--- config.mk ---
export PLATFORM = asap7
export DESIGN_NAME = dmux_lane_sequencer_flat
export DESIGN_NICKNAME = d
export VERILOG_FILES = /design/src/rtl/dmux_lane_if.sv /design/src/rtl/dmux_lane_sequencer.sv /design/src/flat_wrapper.sv
export SDC_FILE = /design/constraint.sdc
export NUM_CORES = 1
export LEC_CHECK = 0
export BUFFER_PORTS_ARGS = -buffer_cell BUFx3_ASAP7_75t_R
export CAP_MARGIN = 30
export CORE_AREA = 1 1 12.9 13.1
export CORNER = TC
export CTS_CLUSTER_SIZE = 24
export DETAILED_ROUTE_END_ITERATION = 7
export DIE_AREA = 0 0 13.9 14.1
export PLACE_DENSITY = 0.87
export SLEW_MARGIN = 20
export SYNTH_ARGS = -nofsm -noshare
export SYNTH_HDL_FRONTEND = slang
export SYNTH_SLANG_ARGS = --single-unit
--- constraint.sdc ---
# times in ps, capacitances in fF
create_clock -name clk -period 420 [get_ports clk]
set_input_delay 42 -clock clk [delete_from_list [all_inputs] [get_ports clk]]
set_output_delay 42 -clock clk [all_outputs]
set_load 10 [all_outputs]
--- src/rtl/dmux_lane_if.sv ---
// Handshake and DMUXS-facing bundle for dmux_lane_sequencer.
// slave = sequencer side, master = word source / DMUXS capture side.
interface dmux_lane_if #(
    parameter int unsigned N    = 98,
    parameter int unsigned CNTW = 16
) ();
    logic [N-1:0]    in_data;
    logic            in_valid;
    logic            in_sof;
    logic            in_ready;
    logic            out_ready;
    logic [N-1:0]    dm_in;
    logic            dm_s1;
    logic            dm_s2;
    logic            out_valid;
    logic [3:0]      out_we;
    logic            frame_done;
    logic [CNTW-1:0] frame_cnt;

    modport slave (
        input  in_data, in_valid, in_sof, out_ready,
        output in_ready, dm_in, dm_s1, dm_s2, out_valid, out_we, frame_done, frame_cnt
    );

    modport master (
        output in_data, in_valid, in_sof, out_ready,
        input  in_ready, dm_in, dm_s1, dm_s2, out_valid, out_we, frame_done, frame_cnt
    );
endinterface

--- src/rtl/dmux_lane_sequencer.sv ---
// Round-robin lane sequencer feeding a DMUXS 1-to-4 demux, one registered word slot.
// Optional sticky framing-error flag sof_err when DMUX_SOF_ERR_EN is defined.
module dmux_lane_sequencer #(
    parameter int unsigned N    = 98,
    parameter int unsigned CNTW = 16
) (
    input  logic      clk,
    input  logic      rst_n,
    dmux_lane_if.slave bus
`ifdef DMUX_SOF_ERR_EN
    ,
    output logic      sof_err
`endif
);
    localparam int unsigned LW = 2;

    typedef enum logic [LW-1:0] {
        LANE_A = 2'd0,
        LANE_B = 2'd1,
        LANE_C = 2'd2,
        LANE_D = 2'd3
    } lane_e;

    lane_e           lane_q;
    lane_e           lane_d;
    lane_e           word_lane;

    logic [N-1:0]    data_q;
    logic [LW-1:0]   sel_q;
    logic            valid_q;
    logic [CNTW-1:0] cnt_q;

    logic            in_ready_c;
    logic            accept_c;
    logic            out_hs_c;
    logic            frame_done_c;

    // Single output slot: free when empty or when its word leaves this cycle.
    assign in_ready_c   = !valid_q || bus.out_ready;
    assign accept_c     = bus.in_valid && in_ready_c;
    assign out_hs_c     = valid_q && bus.out_ready;
    assign frame_done_c = out_hs_c && (sel_q == LW'(LANE_D));

    // Lane state register: lane the next accepted word will take.
    always_ff @(posedge clk or negedge rst_n) begin
        if (!rst_n) begin
            lane_q <= LANE_A;
        end else begin
            lane_q <= lane_d;
        end
    end

    // Next-lane logic; in_sof restarts the frame at lane A.
    always_comb begin
        lane_d    = lane_q;
        word_lane = lane_q;
        if (bus.in_sof) begin
            word_lane = LANE_A;
        end
        if (accept_c) begin
            lane_d = lane_e'(LW'(word_lane) + LW'(1));
        end
    end

    // Output word slot towards DMUXS; selects persist between transfers.
    always_ff @(posedge clk or negedge rst_n) begin
        if (!rst_n) begin
            data_q  <= '0;
            sel_q   <= '0;
            valid_q <= 1'b0;
        end else if (accept_c) begin
            data_q  <= bus.in_data;
            sel_q   <= LW'(word_lane);
            valid_q <= 1'b1;
        end else if (out_hs_c) begin
            valid_q <= 1'b0;
        end
    end

    // Completed-frame counter, wraps naturally at 2^CNTW.
    always_ff @(posedge clk or negedge rst_n) begin
        if (!rst_n) begin
            cnt_q <= '0;
        end else if (frame_done_c) begin
            cnt_q <= cnt_q + CNTW'(1);
        end
    end

`ifdef DMUX_SOF_ERR_EN
    logic wrapped_q;

    // wrapped_q marks lane A reached by finishing a frame (not by reset).
    always_ff @(posedge clk or negedge rst_n) begin
        if (!rst_n) begin
            wrapped_q <= 1'b0;
            sof_err   <= 1'b0;
        end else if (accept_c) begin
            wrapped_q <= (word_lane == LANE_D);
            if (bus.in_sof && (lane_q != LANE_A)) begin
                sof_err <= 1'b1;
            end
            if (!bus.in_sof && (lane_q == LANE_A) && wrapped_q) begin
                sof_err <= 1'b1;
            end
        end
    end
`endif

    assign bus.in_ready   = in_ready_c;
    assign bus.dm_in      = data_q;
    assign bus.dm_s1      = sel_q[0];
    assign bus.dm_s2      = sel_q[1];
    assign bus.out_valid  = valid_q;
    assign bus.out_we     = {4{out_hs_c}} & (4'b0001 << sel_q);
    assign bus.frame_done = frame_done_c;
    assign bus.frame_cnt  = cnt_q;

endmodule

--- src/flat_wrapper.sv ---
// flat-port wrapper written by rule: the top's interface ports become plain ports
module dmux_lane_sequencer_flat 
#(
    parameter int unsigned N    = 98,
    parameter int unsigned CNTW = 16
)
  (clk, rst_n, bus_in_data, bus_in_valid, bus_in_sof, bus_out_ready, bus_in_ready, bus_dm_in, bus_dm_s1, bus_dm_s2, bus_out_valid, bus_out_we, bus_frame_done, bus_frame_cnt);
  dmux_lane_if #(.N(N), .CNTW(CNTW)) bus_i ();
  input  logic clk;
  input  logic rst_n;
  input wire logic [$bits(bus_i.in_data)-1:0] bus_in_data;
  input wire logic [$bits(bus_i.in_valid)-1:0] bus_in_valid;
  input wire logic [$bits(bus_i.in_sof)-1:0] bus_in_sof;
  input wire logic [$bits(bus_i.out_ready)-1:0] bus_out_ready;
  output wire logic [$bits(bus_i.in_ready)-1:0] bus_in_ready;
  output wire logic [$bits(bus_i.dm_in)-1:0] bus_dm_in;
  output wire logic [$bits(bus_i.dm_s1)-1:0] bus_dm_s1;
  output wire logic [$bits(bus_i.dm_s2)-1:0] bus_dm_s2;
  output wire logic [$bits(bus_i.out_valid)-1:0] bus_out_valid;
  output wire logic [$bits(bus_i.out_we)-1:0] bus_out_we;
  output wire logic [$bits(bus_i.frame_done)-1:0] bus_frame_done;
  output wire logic [$bits(bus_i.frame_cnt)-1:0] bus_frame_cnt;
  assign bus_i.in_data = bus_in_data;
  assign bus_i.in_valid = bus_in_valid;
  assign bus_i.in_sof = bus_in_sof;
  assign bus_i.out_ready = bus_out_ready;
  assign bus_in_ready = bus_i.in_ready;
  assign bus_dm_in = bus_i.dm_in;
  assign bus_dm_s1 = bus_i.dm_s1;
  assign bus_dm_s2 = bus_i.dm_s2;
  assign bus_out_valid = bus_i.out_valid;
  assign bus_out_we = bus_i.out_we;
  assign bus_frame_done = bus_i.frame_done;
  assign bus_frame_cnt = bus_i.frame_cnt;
  dmux_lane_sequencer #(.N(N), .CNTW(CNTW)) u_core (.clk(clk), .rst_n(rst_n), .bus(bus_i));
endmodule
# Word-level counts from Yosys, hierarchy flattened
# Cells that the tools add are included.
op_classes:
  n_addsub: 2
  mux: 3
  reduce_logical: 6
  n_bitwise: 1
  n_shift: 1
  eq_ne: 1
ops:
  columns: ["op", "n"]
  rows:
  - ["16-bit by 1-bit adder with 16-bit output, second input constant", 1]
  - ["4-bit bitwise AND", 1]
  - ["1-bit by 2-bit left shift with 4-bit output, first input constant", 1]
  - ["1-bit logical AND", 3]
  - ["2-bit by 1-bit adder with 2-bit output, second input constant", 1]
  - ["2-bit == test, second input constant", 1]
  - ["1-bit two-way mux", 2]
  - ["2-bit two-way mux", 1]
  - ["2-bit nonzero test", 1]
  - ["1-bit zero test", 1]
  - ["1-bit logical OR", 1]
word_totals:
  in_bits: 103
  register_bits: 119
  output_inout_bits: 123
  elab_cells: 19

# Longest topological paths before layout
# Gate-level depths: netlist of run 1.
logic_depth:
  ltp_word: 4
  mapped_depth: 6
  ltp_nobuf: 4

# Worst setup path after synthesis of run 1
# OpenSTA, ideal clock, no wires.
synth_timing:
  kind: "register -> output"
  from: "reg u_core.sel_q[1]"
  to: "out bus_out_we[3]"
  setup_slack_ps: 124.2
  required_time_ps: 378.0
  path_buffers: 1
  arrival_ps: 253.8
  path_stages_with_launch: 5
  cell_sequence: "DFFASRHQNx1 > OR2x2 > OR3x1 > INVx1 > BUFx2"
synth_between:
  elab_chain_cells: 2
synth_rtl:
  columns: ["item", "line_no", "rtl"]
  rows:
  - ["start: declaration", "dmux_lane_sequencer.sv:29", "logic [LW-1:0] sel_q;"]
  - ["start signal: assignment", "dmux_lane_sequencer.sv:73", "sel_q <= LW'(word_lane);"]
  - ["1-bit by 2-bit left shift with 4-bit output", "dmux_lane_sequencer.sv:114", "assign bus.out_we = {4{out_hs_c}} & (4'b0001 << sel_q);"]
  - ["4-bit bitwise AND", "dmux_lane_sequencer.sv:114", null]
  - ["end: declaration", "flat_wrapper.sv:20", "output wire logic [$bits(bus_i.out_we)-1:0] bus_out_we;"]
# No other way between the ends.

# Worst setup path in the final report of run 1
# Same ends and word-level chain as after synthesis.

==> results of run 1 <==
critical path, stage by stage (launching register included):
cell and delay (ps):
DFFASRHQNx1 74, OR2x2 34, OR3x1 44, INVx1 21
BUFx3 33
through the flow:
stage	cell area [µm²]	std cells	total power [µW]
3_5_place_dp	102	929	791
6_report	115	1062	1170
5_1_grt	115	1062	1190
3_3_place_gp	102	929	786
2_1_floorplan	81.5	643	668
4_1_cts	115	1062	1160
cell families after synthesis:
logic type | after synthesis | synth area share [%]
other cells | 1 | 0.0573
xor+xnor | 13 | 2.75
simple gates | 130 | 15.2
compound gates | 107 | 12.6
buf+inv | 155 | 10.3
flops | 119 | 59.1
worst max path at each step:
stage	from	end
5_1_grt	u_core.sel_q[1]	bus_out_we[3]
6_report	u_core.sel_q[1]	bus_out_we[3]
3_5_place_dp	u_core.bus.frame_cnt[1]	u_core.bus.frame_cnt[14]
2_1_floorplan	u_core.sel_q[1]	bus_out_we[3]
4_1_cts	u_core.bus.out_valid	bus_in_ready
3_3_place_gp	u_core.bus.frame_cnt[1]	u_core.bus.frame_cnt[15]
area by class of cell:
type | count | area [µm²]
Clock inverter | 6 | 0.452
Clock buffer | 25 | 4.55
Sequential cell | 119 | 45.1
Tap cell | 88 | 2.57
Timing Repair Buffer | 334 | 28.1
Inverter | 121 | 5.29
Fill cell | 563 | 25.9
Tie cell | 119 | 5.21
Multi-Input combinational cell | 250 | 23.3
registers in the layout, indices dropped and copies added, names as in the netlist:
register / count
u_core.bus.dm_in: 98
u_core.bus.frame_cnt: 16
u_core.lane_q: 2
u_core.sel_q: 2
u_core.bus.out_valid: 1
Yosys cell counts (all sizes together):
| cell | number | area [µm²] |
|---|---|---|
| INV | 121 | 5.29 |
| OR5 | 6 | 0.700 |
| OA21 | 1 | 0.102 |
| OR4 | 5 | 0.510 |
| DFFASRHQN | 119 | 45.1 |
| AND3 | 101 | 8.84 |
| NOR2 | 1 | 0.0875 |
| AND2 | 5 | 0.437 |
| AOI21 | 1 | 0.117 |
| NAND2 | 1 | 0.0875 |
| AO21 | 99 | 8.66 |
| XNOR2 | 13 | 2.10 |
| OR2 | 2 | 0.175 |
| OR3 | 9 | 0.787 |
| BUF | 34 | 2.55 |
| TIEHI | 1 | 0.0437 |
| OA211 | 1 | 0.117 |
| OAI21 | 5 | 0.583 |
power groups by stage:
stage               Sequential, µW  Clock, µW  Combinational, µW
floorplan                      362          0                306
finish                         362        359                447
CTS                            362        358                442
detailed placement             367          0                424
global route                   365        370                458
global placement               365          0                421
per-layer routing:
metal	track usage [%]	share of wire [%]	up-vias
M5	6.22	7.1	0
M4	5.20	13	172
M6	0	0	0
M2	25.3	27	3519
M1	-	-	2428
M3	29.3	53	716
M7	0	0	-
what timing repair did:
item | in CTS | in global routing
endpoints found under the hold margin | 136 | 0
gates resized for setup | 0 | 0
hold buffers | 102 | 0
==> key figures, run 1 <==
STA
  – Clock Skew: 4.50 ps
  – Total Neg Setup Slack: 0 ps
  – RSZ-0062 raised after global routing: no
  – Worst slew margin: 6.64%
  – Actual slew at the worst max-slew pin: roughly 300 ps
  – Tmin final: 333 ps
  – Final Max Slew Viols: 0
  – Min Hold Slack: -6.36 ps
  – Final WS setup: 87.4 ps
  – Maximum clock frequency: 3010 MHz
  – Setup violators final: 0
  – Tcrit/Tclk final: between 70% and 80%
  – Hold Violations, Final: 9

Final layout
  – Ant diodes: 0
  – Most frequent cells in the layout: BUFx3, INVx1, DFFASRHQNx1, TIEHIx1, BUFx2
  – Final Core Density: 81.5%
  – Fraction of layout cells with a size suffix above 1: 39.6%
  – Most common cell after layout, fill and taps aside: BUFx3
  – NumNets Final: between 1,000 and 1,500
  – Area growth syn-to-layout: 50.1%

Job
  – Max-cap violations: 0

Power
  – Leakage: 0.0820 µW
  – Peak supply drop: 3.31 mV
  – Sw Pwr: 460 µW
  – Net Sw Frac: between 30% and 40%
  – Part of the power in registers: 31.0%
  – Int Pwr: ~700 µW
  – PwrDens: 10,200 nW/µm²
  – Combinational Power Share: between 30% and 40%
  – Power share of the clock group: 30.7%

Clocking
  – CTS Buffer Depth: 2
  – Clock slew at reported path FFs: 13 ps
  – Clock Latency Late Sink: 82 ps
  – TritonCTS buffer count: 17
  – CTS sink cnt: 119
  – H-tree depth: 4
  – CTS tree: done
  – Setup Buffers After CTS: 0
  – Root Buffer: BUFx4

Routing
  – Average wire per standard cell: 2.00 µm
  – WL M3: 1120 µm
  – WL M4: 276 µm
  – WL final: about 2100 µm
  – Via count: 6,835
  – Via/cell ratio: 6.44
  – Post-route antenna net violation count: 0
  – M2 WL: 574 µm
  – Drt drc: 0
  – DR iter-0 viols: 161
  – DRT Pass-1 Iters: 4

Floorplanning
  – Initial core utilization: 54.3%
  – Core footprint: between 100 and 150 µm²
  – Top Ports: 226
  – Die height: roughly 14 µm
  – Floorplan row count: 44
  – Die width: around 14 µm
  – Die area: 196 µm²

Critical path
  – Critical R2R Capture: u_core.lane_q[1]
  – Worst flop-to-flop path startpoint: u_core.bus.out_valid
  – CP required: 378 ps
  – Worst Path Max Fanout: 5
  – Reg2Reg Depth: 5
  – Category of the worst setup path launch point: flop
  – Arr. time, crit path: 291 ps
  – Reg-to-reg slack, setup: 99 ps
  – Crit. End Element: output pin
  – WS Path Type: flop to output pin

Global routing
  – Largest net degree at the start of global routing: 101
  – All-layer global routing usage: a little over an eighth
  – Global route total overflow: 0
  – Vias in the first global route: 6,670
  – First-pass GRT wire length: 3320 µm

Synthesis
  – Synthesized instance count: around 530
  – Yosys warning total: 1
  – Mean cell area of the mapped netlist: roughly 0.15 µm²
  – #FFs+latches synth: 119
  – Unique masters post-synth: 20
  – Sequential-to-total area share from yosys stat: 59.1%
  – Synthesized cell area: between 70 and 80 µm²

Placement
  – Final HPWL from detailed placement: 1350 µm
  – Port bufs: around 230
  – Worst slack at placement: ~120 ps
  – Routability congestion estimate: 0.575

Hold path
  – Min-delay worst type: input pin to async pin

Run status
  – Status: complete, but fails checks
  – Failing checks: negative hold slack
No activity file was read; power rests on OpenSTA's default activity.
==> run 2, diff against run 1 <==
CORE_AREA = 1 1 14 14.2   (was 1 1 12.9 13.1)
DIE_AREA = 0 0 15 15.2   (was 0 0 13.9 14.1)
PLACE_DENSITY = 0.78   (was 0.87)
clock period = 300 ps   (was 420 ps; I/O delays follow)
==> run 2 against run 1 <==
Effect of this change:
- the run now ends clean
- total power grew 44%
- sequential share of layout area shrank 3.0 points
- routed wire length shrank 2.6%
- count of clock-buffer cells in the layout is the same
- first-iteration DRC count grew 31%
- core utilization shrank 7.8 points
- sequential power grew 37%
==> key figures, run 2 (same netlist as run 1, synthesis figures left out) <==
Final layout
  – Most common cell after layout, fill and taps aside: BUFx3
  – Max FFs per register: 98
  – Area growth syn-to-layout: 62.3%
  – Fraction of layout cells with a size suffix above 1: 46.2%
  – Final Non-Filler Cells: 1,186
  – Most frequent cells in the layout: BUFx3, BUFx2, INVx1, DFFASRHQNx1, TIEHIx1
  – Final Core Density: 73.7%
  – NumNets Final: 1,182
  – Ant diodes: 0

Clocking
  – CTS Buffer Depth: 2
  – TritonCTS buffer count: 17
  – H-tree depth: 4
  – CTS tree: done
  – Clock Latency Late Sink: 82 ps
  – CTS sink cnt: 119
  – Root Buffer: BUFx4
  – Clock slew at reported path FFs: 15 ps

Job
  – Max-cap violations: 0

Global routing
  – Vias in the first global route: ~6,800
  – Global route total overflow: 0
  – First-pass GRT wire length: 3250 µm
  – All-layer global routing usage: 11.1%
  – Largest net degree at the start of global routing: 68

STA
  – Worst slew margin: a little under half
  – Tmin final: 291 ps
  – Actual slew at the worst max-slew pin: 173 ps
  – Hold Violations, Final: 0
  – Setup violators final: 0
  – Min Hold Slack: 2.82 ps
  – Maximum clock frequency: 3440 MHz
  – Total Neg Setup Slack: 0 ps
  – Clock Skew: 4.47 ps
  – Final Max Slew Viols: 0
  – RSZ-0062 raised after global routing: no
  – Tcrit/Tclk final: slightly below 100%

Critical path
  – Crit-path max cell delay: 61 ps
  – Worst Path Max Fanout: 5
  – Arr. time, crit path: 261 ps
  – Cell family with most CP delay: simple AND/OR/NAND/NOR gates
  – CP bufs+invs: 2
  – Crit. End Element: output pin
  – Category of the worst setup path launch point: flop
  – CP required: 270 ps
  – Cells along the critical path: OR2x2 > OR3x2 > INVx2 > BUFx4f
  – WS Path Type: flop to output pin
  – Slowest-stage cell, CP: DFFASRHQNx1
  – Reg-to-reg slack, setup: 20 ps

Power
  – Leakage: 0.0916 µW
  – Total power: 1680 µW
  – Peak supply drop: approximately 4.4 mV
  – PwrDens: 13,600 nW/µm²

Routing
  – Post-route antenna net violation count: 0
  – M2 WL: about 630 µm
  – Drt drc: 0
  – Average wire per standard cell: around 1.7 µm
  – WL final: 2070 µm
  – Via/cell ratio: 6.00
  – DRT Pass-1 Iters: 4
  – DR iter-0 viols: 211
  – Via count: between 7,000 and 8,000
  – WL M3: 1030 µm
  – WL M4: 276 µm

Hold path
  – Min-delay worst type: input pin to async pin

Floorplanning
  – Core footprint: 168 µm²
  – Floorplan row count: 48
  – Top Ports: 226
  – Initial core utilization: 45.4%
  – Die height: ~15 µm
  – Die width: 15 µm
  – Die area: 228 µm²

Placement
  – Routability congestion estimate: 0.559
  – Final HPWL from detailed placement: 1290 µm
  – Dpl cells: between 900 and 1,000
  – Port bufs: 225

Run status
  – Status: finished clean
-- run 2: cell count changes in the layout (fill, tap and decap cells not counted), moves of 3 or more --
cell and change:
BUFx3 +9, INVx4 +3, BUFx8 +3, INVx3 -4
BUFx2 +104
-- run 2: worst min-delay path, delay by kind of cell --
| family | cells | cell delay, ps |
|---|---|---|
| buffers and inverters | 4 | 81 |
-- run 2: worst paths after layout --
path | startpoint | end | cells past startpoint
max reg2reg | u_core.bus.out_valid | u_core.bus.dm_in[19] | 4
min reg2reg | u_core.lane_q[1] | u_core.lane_q[1] | 1
max in group asynchronous | rst_n | u_core.bus.dm_in[28] | 4
min | rst_n | u_core.bus.dm_in[0] | 4
min in group clk | bus_in_valid | u_core.bus.out_valid | 3
max | u_core.sel_q[0] | bus_out_we[3] | 4
-- run 2: metal layers --
layer | track usage, % | part of all wire [%] | up-vias
M2 | 22.0 | 31 | 3696
M7 | 0 | 0 | -
M6 | 0 | 0 | 0
M5 | 4.96 | 6.6 | 2
M3 | 22.8 | 49 | 597
M4 | 4.65 | 13 | 159
M1 | - | - | 2662
-- run 2: where the power goes --
part	switching (µW)	leakage [µW]	internal (µW)
sequential	28.7	0.0206	468
clock	191	0.00739	326
combinational	428	0.0636	240
total	648	0.0916	1030
-- run 2: layout make-up --
| type | count | area [µm²] |
|---|---|---|
| clock buffers | 25 | 4.72 |
| clock inverters | 5 | 0.423 |
| flip-flops and latches | 119 | 45.1 |
| well taps | 96 | 2.80 |
| tie cells | 119 | 5.21 |
| repair buffers | 451 | 37.0 |
| inverters | 121 | 5.31 |
| fillers | 718 | 44.1 |
| multi-input cells | 250 | 23.3 |
-- run 2: metrics by stage --
| step | cell area, µm² | setup slack (ps) |
|---|---|---|
| final | 124 | 9.28 |
| after global routing | 124 | 0.362 |
| after CTS | 123 | -0.526 |
| after global placement | 103 | 27.8 |
| after floorplan | 81.5 | 16.2 |
| after detailed placement | 103 | 23.8 |
-- run 2: what timing repair did --
item,in CTS,in global routing
gates cloned,0,0
hold endpoints to repair,137,6
resized for setup,9,3
setup endpoints to repair,3,3
setup buffers,0,1
hold buffers,196,12
==> run 3, diff against run 2 <==
ABC_AREA = 1   (was unset)
BUFFER_PORTS_ARGS = unset   (was -buffer_cell BUFx3_ASAP7_75t_R)
CORE_AREA = 1 1 13.2 13.4   (was 1 1 14 14.2)
DIE_AREA = 0 0 14.2 14.4   (was 0 0 15 15.2)
DONT_BUFFER_PORTS = 1   (was unset)
PLACE_DENSITY = 0.75   (was 0.78)
==> run 3 against run 2 <==
Effect of this change:
- the flow now finishes with violations (negative hold slack)
- die area is 10% lower
- total power is 1.8% lower
- via count is 1.9% lower
- synthesized cell count is 4.2% higher
- routed wire length is 8.1% higher
- worst hold slack worse by 18 ps
- core utilization is 7.3 points higher
- clock skew is 0.53 ps higher
- cell count is 3.8% lower
- non-clock buffer count is 73 lower
- cell area is 3.4% lower
- sequential power is 6.6% higher
- critical endpoint is now bus_out_we[2]
==> key figures, run 3 <==
Power
  – Part of the power in registers: 32.1%
  – Sw Pwr: 671 µW
  – Peak supply drop: 4.40 mV
  – Net Sw Frac: about two fifths
  – PwrDens: 13,800 nW/µm²
  – Total power: between 1500 and 2000 µW
  – Combinational Power Share: 36.3%
  – Leakage: between 0.08 and 0.09 µW
  – Int Pwr: just under 1000 µW
  – Power share of the clock group: 31.6%

Final layout
  – NumNets Final: 1,141
  – Total of fill cells in the finished design: 541
  – Max FFs per register: 98
  – Final Core Density: about four fifths
  – Most frequent cells in the layout: BUFx2, INVx1, DFFASRHQNx1, TIEHIx1, NOR2x1
  – Fraction of layout cells with a size suffix above 1: 41.6%
  – Area growth syn-to-layout: 48.7%
  – Most common cell after layout, fill and taps aside: BUFx2
  – Ant diodes: 0

Floorplanning
  – Initial core utilization: a little over half
  – Die area: ~200 µm²
  – Top Ports: 226
  – Die width: 14.2 µm
  – Floorplan row count: 45
  – Die height: ~14 µm
  – Core footprint: 148 µm²

Synthesis
  – Post-synthesis async set-or-reset flop share: 100%
  – Most frequent cell after synthesis: INVx1
  – Leading area contributor after synthesis: DFFASRHQNx1
  – Commonest cells post-synth: INVx1, DFFASRHQNx1, NOR2x1
  – Top area cells in the synthesized netlist: DFFASRHQNx1, NOR2x1, AO21x1, INVx1, NAND3x1
  – Synthesized instance count: 547
  – Mean cell area of the mapped netlist: 0.147 µm²
  – #FFs+latches synth: 119
  – Unique masters post-synth: 26
  – Most used DFF post-synth: DFFASRHQNx1
  – Yosys warning total: 1
  – Synthesized cell area: 80.5 µm²
  – Sequential-to-total area share from yosys stat: 56.1%
  – Share of the synthesized area in the top cell type: between 50% and 60%

Placement
  – Port bufs: 0
  – Worst slack at placement: 50.7 ps
  – Routability congestion estimate: between 0.5 and 0.6
  – Final HPWL from detailed placement: 1210 µm

Routing
  – WL final: approximately 2200 µm
  – DRT Pass-1 Iters: 4
  – Via count: 6,984
  – DR iter-0 viols: 220
  – Average wire per standard cell: around 2 µm
  – Drt drc: 0
  – Via/cell ratio: 6.12
  – Post-route antenna net violation count: 0

Hold path
  – Min-delay worst type: input pin to flop
  – Hold_sp: bus_in_data[23]

Global routing
  – Global route total overflow: 0
  – All-layer global routing usage: 10.8%
  – First-pass GRT wire length: 2790 µm
  – Vias in the first global route: ~5,700
  – Largest net degree at the start of global routing: between 90 and 100

STA
  – Final WS setup: 10.0 ps
  – Tmin final: 290 ps
  – Tcrit/Tclk final: a little over nine tenths
  – Final Max Slew Viols: 0
  – RSZ-0062 raised after global routing: no
  – Hold Violations, Final: 26
  – Clock Skew: 5.00 ps
  – Actual slew at the worst max-slew pin: 152 ps
  – Worst slew margin: 52.6%
  – Setup violators final: 0
  – Maximum clock frequency: 3450 MHz
  – Min Hold Slack: -14.8 ps

Job
  – Max-cap violations: 0

Critical path
  – Category of the worst setup path launch point: flop
  – Crit-path max cell delay: 77 ps
  – Cells along the critical path: INVx2 > BUFx3 > AND3x4
  – CP required: approximately 270 ps
  – Arr. time, crit path: 260 ps
  – CP bufs+invs: 2
  – Crit. End Element: output pin
  – Worst flop-to-flop path startpoint: u_core.bus.out_valid
  – WS Path Type: flop to output pin
  – Critical path origin: u_core.sel_q[1]
  – Cell family with most CP delay: flip-flops
  – Slowest-stage cell, CP: DFFASRHQNx1
  – Worst Path Max Fanout: 3

Clocking
  – CTS sink cnt: 119
  – H-tree depth: 4
  – TritonCTS buffer count: 17
  – Clock Latency Late Sink: approximately 83 ps
  – CTS Buffer Depth: 2
  – Clock slew at reported path FFs: between 10 and 15 ps
  – CTS tree: done
  – Root Buffer: BUFx4

Run status
  – Failing checks: negative hold slack
  – Status: complete, but fails checks
-- run 3: cell type report --
| cell class | count | area [µm²] | area share [%] |
|---|---|---|---|
| timing repair buffer | 378 | 28.9 | 24.2 |
| sequential | 119 | 45.1 | 37.7 |
| tap | 90 | 2.62 | 2.19 |
| clock buffer | 27 | 4.87 | 4.07 |
| clock inverter | 5 | 0.394 | 0.329 |
| multi-input combinational | 276 | 26.9 | 22.5 |
| tie | 119 | 5.21 | 4.35 |
| inverter | 127 | 5.64 | 4.71 |
-- run 3: logic make-up after synthesis --
family          after synthesis  share of synthesized area, %
other cells                   1                        0.0543
xor+xnor                     12                          2.48
compound gates              108                          12.0
flops                       119                          56.1
simple gates                156                          18.8
buf+inv                     151                          10.6
-- run 3: what timing repair did --
item	4_1_cts	5_1_grt
hold buffers	160	191
setup endpoints to repair	3	3
hold endpoints to repair	222	103
cloned	0	0
setup buffers	3	0
-- run 3: final timing paths --
check,to,slack (ps),depth (start not counted)
setup / recovery,bus_out_we[2],10,3
hold / removal,u_core.bus.dm_in[23],-15,3
setup reg to reg,u_core.bus.dm_in[59],22,7
hold reg to reg,u_core.lane_q[0],58,1
max in group asynchronous,u_core.bus.dm_in[71],219,5
min in group asynchronous,u_core.bus.dm_in[45],25,5
-- run 3: power groups by stage --
stage          logic [µW]  clock network (µW)  registers, µW
2_1_floorplan         438                   0            526
3_3_place_gp          458                   0            532
3_5_place_dp          462                   0            533
4_1_cts               535                 522            527
5_1_grt               616                 541            533
6_report              599                 522            530
-- run 3: metal layers --
layer,track usage [%],share of wire (%),vias to the layer above,wire length (µm)
M7,0,0,-,0
M6,0,0,0,0
M5,5.27,6.5,0,145
M4,5.96,14,167,324
M3,21.1,51,710,1140
M2,21.4,28,3625,632
M1,-,-,2482,-
-- run 3: metrics by stage --
stage | setup TNS (ps) | cell area (µm²) | std cells
4_1_cts | -0.982 | 106 | 950
6_report | 0 | 120 | 1141
5_1_grt | 0 | 120 | 1141
3_5_place_dp | 0 | 88.2 | 755
3_3_place_gp | 0 | 88.2 | 755
2_1_floorplan | 0 | 85.6 | 665
-- run 3: worst reg2reg max path: stages, from the launching register on --
cell         delay [ps]
DFFASRHQNx1          77
NOR2x2               25
NOR2x2               32
BUFx6f               36
BUFx3                37
NOR2x1               18
AO21x1               26
BUFx2                20
